[src/rtl/fetch_queue_if.sv]
// Bus types and the icache/dispatch-facing interface of fetch_queue.
// master: fetch_queue side; slave: icache/dispatch/branch-unit side.
package fetch_queue_pkg;

  typedef enum logic [1:0] {
    BUS_NONE  = 2'h0,
    BUS_LOAD  = 2'h1,
    BUS_STORE = 2'h2
  } BUS_COMMAND;

endpackage

interface fetch_queue_if;
  import fetch_queue_pkg::*;

  logic        branch_mispredict;
  logic [63:0] pc_target;
  logic [63:0] Icache2proc_data;
  logic        Icache2proc_valid;
  logic [63:0] proc2Icache_addr;
  BUS_COMMAND  proc2Icache_command;
  logic [1:0]  dispatch_take;
  logic [31:0] inst0;
  logic [31:0] inst1;
  logic [63:0] pc0;
  logic [63:0] pc1;
  logic [1:0]  inst_valid;

  modport master (
    input  branch_mispredict,
    input  pc_target,
    input  Icache2proc_data,
    input  Icache2proc_valid,
    input  dispatch_take,
    output proc2Icache_addr,
    output proc2Icache_command,
    output inst0,
    output inst1,
    output pc0,
    output pc1,
    output inst_valid
  );

  modport slave (
    output branch_mispredict,
    output pc_target,
    output Icache2proc_data,
    output Icache2proc_valid,
    output dispatch_take,
    input  proc2Icache_addr,
    input  proc2Icache_command,
    input  inst0,
    input  inst1,
    input  pc0,
    input  pc1,
    input  inst_valid
  );

endinterface

[src/rtl/fetch_queue.sv]
// Fetch stage: sequential PC generation, icache line split, circular
// instruction queue feeding 2-wide dispatch, flush on mispredict.
// Ports: clock, reset (sync, active-high), bus (fetch_queue_if.master).
// FETCH_QUEUE_PERF_EN adds perf_full_stall / perf_miss_stall counters.
module fetch_queue
  import fetch_queue_pkg::*;
#(
  parameter int          DEPTH    = 8,
  parameter logic [63:0] RESET_PC = 64'h0
) (
  input  logic        clock,
  input  logic        reset,
`ifdef FETCH_QUEUE_PERF_EN
  output logic [31:0] perf_full_stall,
  output logic [31:0] perf_miss_stall,
`endif
  fetch_queue_if.master bus
);

  localparam int AW = $clog2(DEPTH);
  localparam int CW = AW + 1;

  typedef enum logic {
    REDIRECT = 1'b0,
    RUN      = 1'b1
  } state_t;

  state_t          state_q, state_d;
  logic [63:0]     fetch_pc_q, fetch_pc_d;
  logic [AW-1:0]   head_q, head_d;
  logic [AW-1:0]   tail_q, tail_d;
  logic [CW-1:0]   count_q, count_d;

  logic [63:0]     ent_pc_q   [DEPTH];
  logic [31:0]     ent_inst_q [DEPTH];

  logic [CW-1:0]   free;
  logic            load;
  logic            hit;
  logic            odd;
  logic [1:0]      req;
  logic [1:0]      take;
  logic [1:0]      n_push;
  logic            we0;
  logic            we1;
  logic [AW-1:0]   tail1;
  logic [AW-1:0]   head1;
  logic [31:0]     wdata0;
  logic [63:0]     wpc0;
  logic [63:0]     wpc1;
  logic            unused_bits;

  assign free = CW'(DEPTH) - count_q;
  assign load = (state_q == RUN) && (free >= CW'(2));
  assign odd  = fetch_pc_q[2];
  assign hit  = load && bus.Icache2proc_valid
             && !bus.branch_mispredict;

  // 2'b11 is a 2-wide take; never pop more than is held.
  assign req  = (bus.dispatch_take == 2'b11)
              ? 2'd2 : bus.dispatch_take;
  assign take = (CW'(req) > count_q)
              ? count_q[1:0] : req;

  assign n_push = hit ? (odd ? 2'd1 : 2'd2) : 2'd0;

  // An odd-slot redirect only keeps the upper half of the line.
  assign we0    = hit;
  assign we1    = hit && !odd;
  assign tail1  = tail_q + AW'(1);
  assign wdata0 = odd ? bus.Icache2proc_data[63:32]
                      : bus.Icache2proc_data[31:0];
  assign wpc0   = {fetch_pc_q[63:2], 2'b00};
  assign wpc1   = {fetch_pc_q[63:3], 3'b100};

  always_comb begin
    state_d    = state_q;
    fetch_pc_d = fetch_pc_q;
    head_d     = head_q;
    tail_d     = tail_q;
    count_d    = count_q;
    if (bus.branch_mispredict) begin
      state_d    = REDIRECT;
      fetch_pc_d = {bus.pc_target[63:2], 2'b00};
      head_d     = '0;
      tail_d     = '0;
      count_d    = '0;
    end else begin
      state_d = RUN;
      head_d  = head_q + AW'(take);
      tail_d  = tail_q + AW'(n_push);
      count_d = count_q + CW'(n_push) - CW'(take);
      if (hit) begin
        fetch_pc_d = {fetch_pc_q[63:3] + 61'd1, 3'b000};
      end
    end
  end

  always_ff @(posedge clock) begin
    if (reset) begin
      state_q    <= REDIRECT;
      fetch_pc_q <= RESET_PC;
      head_q     <= '0;
      tail_q     <= '0;
      count_q    <= '0;
    end else begin
      state_q    <= state_d;
      fetch_pc_q <= fetch_pc_d;
      head_q     <= head_d;
      tail_q     <= tail_d;
      count_q    <= count_d;
    end
  end

  always_ff @(posedge clock) begin
    if (we0) begin
      ent_pc_q[tail_q]   <= wpc0;
      ent_inst_q[tail_q] <= wdata0;
    end
    if (we1) begin
      ent_pc_q[tail1]   <= wpc1;
      ent_inst_q[tail1] <= bus.Icache2proc_data[63:32];
    end
  end

  assign head1 = head_q + AW'(1);

  assign bus.proc2Icache_addr    = {fetch_pc_q[63:3], 3'b000};
  assign bus.proc2Icache_command = load ? BUS_LOAD : BUS_NONE;
  assign bus.inst0      = ent_inst_q[head_q];
  assign bus.pc0        = ent_pc_q[head_q];
  assign bus.inst1      = ent_inst_q[head1];
  assign bus.pc1        = ent_pc_q[head1];
  assign bus.inst_valid = {count_q >= CW'(2),
                           count_q != '0};

  assign unused_bits = ^{bus.pc_target[1:0],
                         fetch_pc_q[1:0]};

`ifdef FETCH_QUEUE_PERF_EN
  logic [31:0] perf_full_q, perf_full_d;
  logic [31:0] perf_miss_q, perf_miss_d;

  always_comb begin
    perf_full_d = perf_full_q;
    perf_miss_d = perf_miss_q;
    if ((state_q == RUN) && (free < CW'(2))
        && (perf_full_q != 32'hFFFF_FFFF)) begin
      perf_full_d = perf_full_q + 32'd1;
    end
    if (load && !bus.Icache2proc_valid
        && (perf_miss_q != 32'hFFFF_FFFF)) begin
      perf_miss_d = perf_miss_q + 32'd1;
    end
  end

  always_ff @(posedge clock) begin
    if (reset) begin
      perf_full_q <= '0;
      perf_miss_q <= '0;
    end else begin
      perf_full_q <= perf_full_d;
      perf_miss_q <= perf_miss_d;
    end
  end

  assign perf_full_stall = perf_full_q;
  assign perf_miss_stall = perf_miss_q;
`endif

endmodule
[src/flat_wrapper.sv]
// flat-port wrapper written by rule: the top's interface ports become plain ports
module fetch_queue_flat import fetch_queue_pkg::*;
#(
  parameter int          DEPTH    = 8,
  parameter logic [63:0] RESET_PC = 64'h0
)
  (clock, reset, bus_branch_mispredict, bus_pc_target, bus_Icache2proc_data, bus_Icache2proc_valid, bus_dispatch_take, bus_proc2Icache_addr, bus_proc2Icache_command, bus_inst0, bus_inst1, bus_pc0, bus_pc1, bus_inst_valid);
  fetch_queue_if bus_i ();
  input  logic clock;
  input  logic reset;
  input wire logic [$bits(bus_i.branch_mispredict)-1:0] bus_branch_mispredict;
  input wire logic [$bits(bus_i.pc_target)-1:0] bus_pc_target;
  input wire logic [$bits(bus_i.Icache2proc_data)-1:0] bus_Icache2proc_data;
  input wire logic [$bits(bus_i.Icache2proc_valid)-1:0] bus_Icache2proc_valid;
  input wire logic [$bits(bus_i.dispatch_take)-1:0] bus_dispatch_take;
  output wire logic [$bits(bus_i.proc2Icache_addr)-1:0] bus_proc2Icache_addr;
  output wire logic [$bits(bus_i.proc2Icache_command)-1:0] bus_proc2Icache_command;
  output wire logic [$bits(bus_i.inst0)-1:0] bus_inst0;
  output wire logic [$bits(bus_i.inst1)-1:0] bus_inst1;
  output wire logic [$bits(bus_i.pc0)-1:0] bus_pc0;
  output wire logic [$bits(bus_i.pc1)-1:0] bus_pc1;
  output wire logic [$bits(bus_i.inst_valid)-1:0] bus_inst_valid;
  assign bus_i.branch_mispredict = bus_branch_mispredict;
  assign bus_i.pc_target = bus_pc_target;
  assign bus_i.Icache2proc_data = bus_Icache2proc_data;
  assign bus_i.Icache2proc_valid = bus_Icache2proc_valid;
  assign bus_i.dispatch_take = bus_dispatch_take;
  assign bus_proc2Icache_addr = bus_i.proc2Icache_addr;
  assign bus_proc2Icache_command = bus_i.proc2Icache_command;
  assign bus_inst0 = bus_i.inst0;
  assign bus_inst1 = bus_i.inst1;
  assign bus_pc0 = bus_i.pc0;
  assign bus_pc1 = bus_i.pc1;
  assign bus_inst_valid = bus_i.inst_valid;
  fetch_queue #(.DEPTH(DEPTH), .RESET_PC(RESET_PC)) u_core (.clock(clock), .reset(reset), .bus(bus_i));
endmodule
[config.mk]
export PLATFORM = asap7
export DESIGN_NAME = fetch_queue_flat
export DESIGN_NICKNAME = d
export VERILOG_FILES = /design/src/rtl/fetch_queue_if.sv /design/src/rtl/fetch_queue.sv /design/src/flat_wrapper.sv
export SDC_FILE = /design/constraint.sdc
export NUM_CORES = 2
export LEC_CHECK = 0
export ABC_CLOCK_PERIOD_IN_PS = 480
export BUFFER_PORTS_ARGS = -buffer_cell BUFx2_ASAP7_75t_R
export CORE_ASPECT_RATIO = 1.25
export CORE_MARGIN = 1.5
export CORE_UTILIZATION = 25
export CORNER = TC
export CTS_CLUSTER_SIZE = 30
export DETAILED_ROUTE_END_ITERATION = 10
export HOLD_SLACK_MARGIN = 12.0
export PLACE_DENSITY = 0.53
export SLEW_MARGIN = 20
export SYNTH_ARGS = -nofsm -noshare
export SYNTH_HDL_FRONTEND = slang
export SYNTH_SLANG_ARGS = --single-unit
[constraint.sdc]
# times in ps, capacitances in fF
create_clock -name clock -period 480 [get_ports clock]
set_input_delay 0 -clock clock [delete_from_list [all_inputs] [get_ports clock]]
set_output_delay 0 -clock clock [all_outputs]
set_load 0.5 [all_outputs]
[asap7_excerpts/config.mk]
# Excerpt of asap7/config.mk
# A value set with ?= is a default, which the design's own settings replace.
export DONT_USE_CELLS          = *x1p*_ASAP7* *xp*_ASAP7*
export DONT_USE_CELLS          += SDF* ICG*
export IO_PLACER_H             ?= M4
export IO_PLACER_V             ?= M5
export PLACE_DENSITY ?= 0.60
export MIN_ROUTING_LAYER       ?= M2
export MIN_CLK_ROUTING_LAYER   ?= M4
export MAX_ROUTING_LAYER       ?= M7
[asap7_excerpts/tech.lef]
# Excerpt of asap7/lef/asap7_tech_1x_201209.lef
LAYER M1
  TYPE ROUTING ;
  DIRECTION VERTICAL ;
  PITCH 0.036 ;
  WIDTH 0.018 ;
END M1
LAYER M2
  TYPE ROUTING ;
  DIRECTION HORIZONTAL ;
  WIDTH 0.018 ;
  PITCH 0.045 0.036 ;
END M2
LAYER M3
  TYPE ROUTING ;
  DIRECTION VERTICAL ;
  PITCH 0.036 ;
  WIDTH 0.018 ;
END M3
LAYER M4
  TYPE ROUTING ;
  DIRECTION HORIZONTAL ;
  PITCH 0.048 ;
  WIDTH 0.024 ;
END M4
LAYER M5
  TYPE ROUTING ;
  DIRECTION VERTICAL ;
  PITCH 0.048 ;
  WIDTH 0.024 ;
END M5
LAYER M6
  TYPE ROUTING ;
  DIRECTION HORIZONTAL ;
  PITCH 0.064 ;
  WIDTH 0.032 ;
END M6
LAYER M7
  TYPE ROUTING ;
  DIRECTION VERTICAL ;
  PITCH 0.064 ;
  WIDTH 0.032 ;
  TYPE ROUTING ;
  DIRECTION VERTICAL ;
END M7
# Excerpt of asap7/lef/asap7sc7p5t_28_R_1x_220121a.lef
SITE asap7sc7p5t
  CLASS CORE ;
  SIZE 0.054 BY 0.270 ;
END asap7sc7p5t
[asap7_excerpts/setRC.tcl]
# Excerpt of asap7/setRC.tcl
# Resistance in kohm and capacitance in fF, per um of wire. Final timing uses extracted values instead.
set_layer_rc -layer M2 -resistance 4.62311E-02 -capacitance 1.84542E-01
set_layer_rc -layer M3 -resistance 3.63251E-02 -capacitance 1.53955E-01
set_layer_rc -layer M4 -resistance 2.03083E-02 -capacitance 1.89434E-01
set_layer_rc -layer M5 -resistance 1.93005E-02 -capacitance 1.71593E-01
set_layer_rc -layer M6 -resistance 1.18619E-02 -capacitance 1.76146E-01
set_layer_rc -layer M7 -resistance 1.25311E-02 -capacitance 1.47030E-01
set_wire_rc -signal -resistance 3.23151E-02 -capacitance 1.73323E-01
set_wire_rc -clock -resistance 5.13971E-02 -capacitance 1.44549E-01
[asap7_excerpts/cells.lib]
/* Excerpt of the cell library that the flow read, with its values unchanged. It holds, for a
   selection of cell families, the type with the most instances after synthesis. It also covers part
   of the worst setup path after synthesis. Delay tables are given for some arcs of that path, cut
   to the rows and columns near its slews and loads. Where several tables fit an arc's edges, the
   slowest sets its delay; tables that set no delay on this path are left out. Further tables are
   examples, with their first few index points only. Units and nominal conditions, the same in each
   file, are given once. Everything else is left out. */
/* asap7/lib/NLDM/asap7sc7p5t_INVBUF_RVT_TT_nldm_220122.lib.gz */
library (asap7sc7p5t_INVBUF_RVT_TT_nldm_211120) {
  delay_model : table_lookup;
  capacitive_load_unit (1,ff);
  leakage_power_unit : "1pW";
  time_unit : "1ps";
  voltage_unit : "1V";
  input_threshold_pct_fall : 50;
  input_threshold_pct_rise : 50;
  nom_temperature : 25;
  nom_voltage : 0.7;
  output_threshold_pct_fall : 50;
  output_threshold_pct_rise : 50;
  slew_lower_threshold_pct_fall : 10;
  slew_lower_threshold_pct_rise : 10;
  slew_upper_threshold_pct_fall : 90;
  slew_upper_threshold_pct_rise : 90;
  operating_conditions (PVT_0P7V_25C) {
    process : 1;
    temperature : 25;
    voltage : 0.7;
  }
  lu_table_template (delay_template_7x7_x1) {
    variable_1 : input_net_transition;
    variable_2 : total_output_net_capacitance;
  }
  cell (BUFx2_ASAP7_75t_R) {
    area : 0.0729;
    leakage_power () {
      value : 136.426;
    }
    pin (Y) {
      direction : output;
      function : "A";
    }
    pin (A) {
      direction : input;
      capacitance : 0.534279;
    }
  }
  cell (INVx1_ASAP7_75t_R) {
    area : 0.04374;
    pin (Y) {
      direction : output;
      function : "!A";
      timing () {
        related_pin : "A";
        timing_sense : negative_unate;
        timing_type : combinational;
        cell_fall (delay_template_7x7_x1) {
          index_1 ("10, 20, 40, 80");
          index_2 ("1.44, 2.88");
          values ( \
            "10.1596, 14.8368", \
            "13.3743, 18.4017", \
            "17.8226, 24.5832", \
            "23.7179, 33.1966" \
          );
        }
      }
    }
    pin (A) {
      direction : input;
      capacitance : 0.619928;
    }
  }
}
/* asap7/lib/NLDM/asap7sc7p5t_SEQ_RVT_TT_nldm_220123.lib */
library (asap7sc7p5t_SEQ_RVT_TT_nldm_220123) {
  power_lut_template (passive_power_template_7x1) {
    variable_1 : input_transition_time;
  }
  cell (DFFHQNx1_ASAP7_75t_R) {
    area : 0.2916;
    leakage_power () {
      value : 229.737;
    }
    pin (QN) {
      direction : output;
      function : "IQN";
    }
    pin (CLK) {
      direction : input;
      capacitance : 0.474736;
      internal_power () {
        when : "(!D * !QN)";
        fall_power (passive_power_template_7x1) {
          index_1 ("5, 10");
          values ( \
            "0.573837, 0.570405" \
          );
        }
      }
    }
    pin (D) {
      direction : input;
      capacitance : 0.558822;
    }
    ff (IQN,IQNN) {
      clocked_on : "CLK";
      next_state : "!D";
    }
  }
}
/* asap7/lib/NLDM/asap7sc7p5t_SIMPLE_RVT_TT_nldm_211120.lib.gz */
library (asap7sc7p5t_SIMPLE_RVT_TT_nldm_211120) {
  lu_table_template (delay_template_7x7_x1) {
    variable_1 : input_net_transition;
    variable_2 : total_output_net_capacitance;
  }
  power_lut_template (power_template_7x7_x1) {
    variable_1 : input_transition_time;
    variable_2 : total_output_net_capacitance;
  }
  cell (AND4x1_ASAP7_75t_R) {
    area : 0.10206;
    pin (Y) {
      direction : output;
      function : "(A * B * C * D)";
      timing () {
        related_pin : "B";
        timing_sense : positive_unate;
        timing_type : combinational;
        cell_fall (delay_template_7x7_x1) {
          index_1 ("20, 40");
          index_2 ("2.88, 5.76");
          values ( \
            "27.6096, 37.0764", \
            "33.0519, 42.5516" \
          );
        }
      }
    }
    pin (A) {
      direction : input;
      capacitance : 0.59462;
    }
    pin (B) {
      direction : input;
      capacitance : 0.552521;
    }
    pin (C) {
      direction : input;
      capacitance : 0.549304;
    }
    pin (D) {
      direction : input;
      capacitance : 0.567779;
    }
  }
  cell (FAx1_ASAP7_75t_R) {
    area : 0.20412;
    pin (CON) {
      direction : output;
      function : "(!A * !B) + (!A * !CI) + (!B * !CI)";
      timing () {
        related_pin : "B";
        timing_sense : negative_unate;
        timing_type : combinational;
        when : "(!A * CI)";
        cell_rise (delay_template_7x7_x1) {
          index_1 ("10, 20, 40");
          index_2 ("0.72, 1.44");
          values ( \
            "22.0323, 27.8644", \
            "25.1712, 31.0582", \
            "31.3969, 37.3889" \
          );
        }
      }
    }
    pin (SN) {
      direction : output;
      function : "(A * B * !CI) + (A * !B * CI) + (!A * B * CI) + (!A * !B * !CI)";
    }
    pin (A) {
      direction : input;
      capacitance : 1.82696;
    }
    pin (B) {
      direction : input;
      capacitance : 1.99671;
    }
    pin (CI) {
      direction : input;
      capacitance : 1.49446;
    }
  }
  cell (NAND2x1_ASAP7_75t_R) {
    area : 0.08748;
    leakage_power () {
      value : 91.2355;
    }
    pin (Y) {
      direction : output;
      function : "(!A) + (!B)";
      timing () {
        related_pin : "B";
        timing_sense : negative_unate;
        timing_type : combinational;
        cell_rise (delay_template_7x7_x1) {
          index_1 ("20, 40");
          index_2 ("0.72, 1.44, 2.88, 5.76");
          values ( \
            "13.3084, 16.7799, 22.6515, 34.1504", \
            "17.7759, 22.5123, 29.8862, 41.8162" \
          );
        }
      }
      internal_power () {
        related_pin : "B";
        rise_power (power_template_7x7_x1) {
          index_1 ("5, 10");
          index_2 ("0.72, 1.44, 2.88");
          values ( \
            "0.193895, 0.201608, 0.207855", \
            "0.186267, 0.19231, 0.1993" \
          );
        }
      }
    }
    pin (A) {
      direction : input;
      capacitance : 0.990183;
    }
    pin (B) {
      direction : input;
      capacitance : 0.990331;
    }
  }
}
Use of the excerpt's cells after synthesis:

Cells by type
* DFFHQNx1: count 825, total area 240.570 µm²
* BUFx2: count 704, total area 51.322 µm²
* NAND2x1: count 613, total area 53.625 µm²
* INVx1: count 356, total area 15.571 µm²
* AND4x1: count 10, total area 1.021 µm²
* FAx1: count 4, total area 0.816 µm²
* other types (35): count 3217, total area 350.999 µm²
* all cells: count 5729, total area 713.924 µm²

Worst setup path after synthesis, arc by arc:

OpenSTA, ideal clock, no wires.

* kind: reg-to-reg
* clock arrival at the launching flip-flop: 0.0 ps

Arcs
* DFFHQNx1: timing arc CLK to QN, transitions rise to rise, input slew 0.0 ps, load capacitance 3.85 fF, cell delay 62.5 ps, output arrival 62.5 ps
* INVx1: timing arc A to Y, transitions rise to fall, input slew 45.1 ps, load capacitance 2.21 fF, cell delay 22.4 ps, output arrival 84.8 ps
* OR4x1: timing arc B to Y, transitions fall to fall, input slew 25.0 ps, load capacitance 3.04 fF, cell delay 50.0 ps, output arrival 134.8 ps
* AND4x1: timing arc B to Y, transitions fall to fall, input slew 29.9 ps, load capacitance 3.71 fF, cell delay 33.0 ps, output arrival 167.8 ps
* BUFx2: timing arc A to Y, transitions fall to fall, input slew 27.8 ps, load capacitance 8.46 fF, cell delay 39.2 ps, output arrival 207.0 ps
* NAND2x1: timing arc B to Y, transitions fall to rise, input slew 32.7 ps, load capacitance 1.49 fF, cell delay 20.7 ps, output arrival 227.7 ps
* FAx1: timing arc CI to SN, transitions rise to rise, input slew 23.8 ps, load capacitance 0.62 fF, cell delay 37.9 ps, output arrival 265.6 ps
* INVx1: timing arc A to Y, transitions rise to fall, input slew 37.9 ps, load capacitance 1.83 fF, cell delay 19.1 ps, output arrival 284.7 ps
* FAx1: timing arc A to CON, transitions fall to rise, input slew 21.2 ps, load capacitance 0.62 fF, cell delay 23.4 ps, output arrival 308.1 ps
* INVx1: timing arc A to Y, transitions rise to fall, input slew 34.5 ps, load capacitance 2.00 fF, cell delay 19.0 ps, output arrival 327.2 ps
* FAx1: timing arc B to CON, transitions fall to rise, input slew 21.3 ps, load capacitance 0.94 fF, cell delay 27.4 ps, output arrival 354.6 ps
* XNOR2x2: timing arc B to Y, transitions rise to fall, input slew 38.6 ps, load capacitance 0.84 fF, cell delay 40.4 ps, output arrival 394.9 ps
* XNOR2x2: timing arc B to Y, transitions fall to rise, input slew 10.3 ps, load capacitance 0.53 fF, cell delay 27.8 ps, output arrival 422.7 ps
* AND2x2: timing arc B to Y, transitions rise to rise, input slew 8.9 ps, load capacitance 0.56 fF, cell delay 18.5 ps, output arrival 441.2 ps

* arrival time: 441.2 ps
* required time: 462.8 ps
* setup slack: 21.7 ps

==> results.md <==
- Outcome: complete, but fails checks
- Failing checks: max-slew violations, negative setup slack
- Crit Path Class: reg2reg
- Fmax: 1830 MHz
- P_leak: 844 nW
- Worst-margin pin slew: 498 ps
- DRT iter0 DRCs: 1,341
- Clock root buffer: BUFx16f
- Synth Cell Area: 714 um2
- Site Rows: 220
- Final Setup Violations: 24
- Die span in x: 50.8 um
- Avg Cell Area, Syn: 0.125 um2
- Vias: 62.6k
- Setup WS post-layout: -65.1 ps
- Combinational share of power: 41.8%
- Worst slack, placed: 26.3 ps
- Worst-path clk slew: 20 ps
- First-pass GRT wire length: 37,000 um
- Cell Count Post-Placement: 6,137
- Max clock buf depth: 3
- Simple-gate area share of the yosys netlist: 17.5%
- Max-slew violations: 52
- CTS buffer count: 50
- Crit start category: register
- DRT Pass-1 Iters: 5
- Sequential area share after synthesis: 33.7%
- Detailed Route WL: 26,900 um
- Area Overhead vs Synth: 15.7%
- Top-area cell type share of the netlist area: 33.7%
- Fill cells: 12.6k
- Antenna diodes: 0
- Critical-path maximum fanout: 87
- Remaining antenna violation count: 0
- DR WL/cell: 3.78 um
- Number of global-route vias before repair: 53.5k
- Critical Path AT: 623 ps
- Ports: 394
- Final std cells w/o fill: 7,129
- CORE AREA: 0.00284 mm2
- Largest net degree at the start of global routing: 116
- DRC: 0
- Clock latency on the worst-skew pair: 100 ps
- Setup TNS: -935 ps
- Starting Density: 25.2%
- Routed vias/inst: 8.78
- IO buf count: 383
- Die Height: 62.7 um
- Fin area: 826 um2
- H-Tree Depth: 2
- Placed cell area: 728 um2
- Sw frac: 31.3%
- Mapped Cells: 5,729
- Full die area: 0.00319 mm2
- Most frequent cell after synthesis: DFFHQNx1
- Unrepaired setup endpoints after global routing: yes
- Grt total ovfl: 0
- Dpl hpwl: 16,700 um
- Post-synth top cells: DFFHQNx1, BUFx2, NAND2x1
- Crit share post-route: 114%
- Final hold violations: 0
- Area contributors post-synth: DFFHQNx1, OA21x2, NAND2x1
- All-Layer GR Usage: 9.60%
- Yosys Warn Count: 1
- Sequential share of power: 33.1%
- Switch Pwr: 2.60 mW
- Largest family of logic cells by synthesized area: compound AO/OA/AOI/OAI gates
- Synth cell types: 41
- Layout Skew: 14.4 ps
- Compound-Gate Fraction of Synth Area: 38.7%
- RePlAce Congestion: 0.570
- Area leader, netlist: DFFHQNx1
- Critical Path RT: 558 ps
- Max-cap violations: 0
- Hold Crit Class: in2reg
- CTS tree: done
- Adder-cell share of the synthesized area: 0.114%
- Fin crit period: 545 ps
- Register bit total from synthesis: 825
- Pwr dens: 10,100 mW/mm2
- Clock power share: 25.0%
- Relative slew slack: -55.8%
- Peak supply drop: 0.00534 V
- Area share of xor/xnor cells in the synthesized design: 0.451%
- Crit end category: register
- NumNets Final: 6,675
- Synth Flop Type: DFFHQNx1
- Ys async rst share: 0%
- Layout cell share with drive strength beyond 1: 46.8%
- Sink Count: 825
- Internal power: 5.70 mW
==> power groups by stage <==
stage               registers [mW]  logic (mW)  clock network, mW
detailed placement            2.82        3.33                  0
CTS                           2.75        3.51               2.09
global placement              2.82        3.32                  0
global route                  2.77        3.68               2.15
finish                        2.75        3.48               2.08
floorplan                     2.77        2.39                  0
==> cell usage in the layout (no fill, tap or decap), types with 128 or more instances in the layout <==
| cell | n |
|---|---|
| OA22x2 | 128 |
| NAND2x1 | 608 |
| AO22x1 | 216 |
| BUFx2 | 1264 |
| AOI21x1 | 406 |
| AND2x2 | 224 |
| INVx1 | 351 |
| DFFHQNx1 | 821 |
| OR2x2 | 136 |
| OA211x2 | 357 |
| AND3x1 | 203 |
| OA21x2 | 554 |
| AO21x1 | 425 |
==> routing by layer <==
metal | GRT usage [%] | routed length, um | vias up
M1 | - | - | 21800
M2 | 22.0 | 9900 | 35600
M3 | 19.9 | 13200 | 4701
M4 | 3.16 | 3290 | 439
M5 | 1.33 | 554 | 11
M6 | 0 | 11 | 2
M7 | 0 | 0 | -
==> state kept, by name, summed over array words and instances, names as in the netlist <==
signal and cells:
u_core.tail_q 3, u_core.fetch_pc_q 62, u_core.state_q 1, u_core.ent_pc_q 496
u_core.count_q 4, u_core.ent_inst_q 256, u_core.head_q 3
==> cells by family (layout without fill, tap and decap cells) <==
family                   Yosys count  count (layout)
AO/OA/AOI/OAI                   2403            2403
XOR/XNOR                          20              20
adder cells (fa/ha/maj)            4               4
buffers and inverters           1068            1910
flip-flops                       825             825
other                              1               8
AND/OR/NAND/NOR                 1408            1408
==> repair_timing <==
item | 4_1_cts | 5_1_grt
resized for setup | 4 | 7
pin swaps | 1 | 0
endpoints found under the hold margin | 328 | 0
setup buffers | 10 | 6
gates cloned | 0 | 4
setup endpoints to repair | 92 | 57
hold buffers | 875 | 0
==> path summary, 6_finish.rpt <==
check,start,cells after the start,end,slack (ps)
worst min register to register,u_core.ent_inst_q[5][22],1,u_core.ent_inst_q[5][22],51
worst min-delay path,bus_Icache2proc_data[61],7,u_core.ent_inst_q[0][29],26
worst max register to register,u_core.count_q[1],7,u_core.ent_pc_q[7][49],-65
worst max-delay path,u_core.count_q[1],7,u_core.ent_pc_q[7][49],-65
==> final cells by class <==
class / instances / area, um2 / share of cell area (%)
Multi-Input combinational cell: 3835 / 406 / 49.1
Sequential cell: 825 / 241 / 29.1
Timing Repair Buffer: 1460 / 118 / 14.3
Clock buffer: 82 / 26.9 / 3.25
Tap cell: 551 / 16.1 / 1.94
Inverter: 357 / 15.8 / 1.91
Clock inverter: 11 / 2.17 / 0.263
Tie cell: 8 / 0.350 / 0.0423
==> worst max-delay path, cell delays in order, from the launching register on <==
cell      delay, ps
DFFHQNx1         73
INVx1            22
AND4x1           29
OR4x1            55
OR4x1            57
BUFx24           38
NAND2x1          65
OA21x2           32
==> metrics by stage <==
stage	power (mW)	utilization, %	hold slack (ps)
global route	8.59	29.1	19.1
CTS	8.35	29.0	12.0
floorplan	5.16	-	4.75
detailed placement	6.16	25.7	27.6
finish	8.31	29.1	25.8
global placement	6.14	25.7	27.8
(Power assumes the default switching activity.)
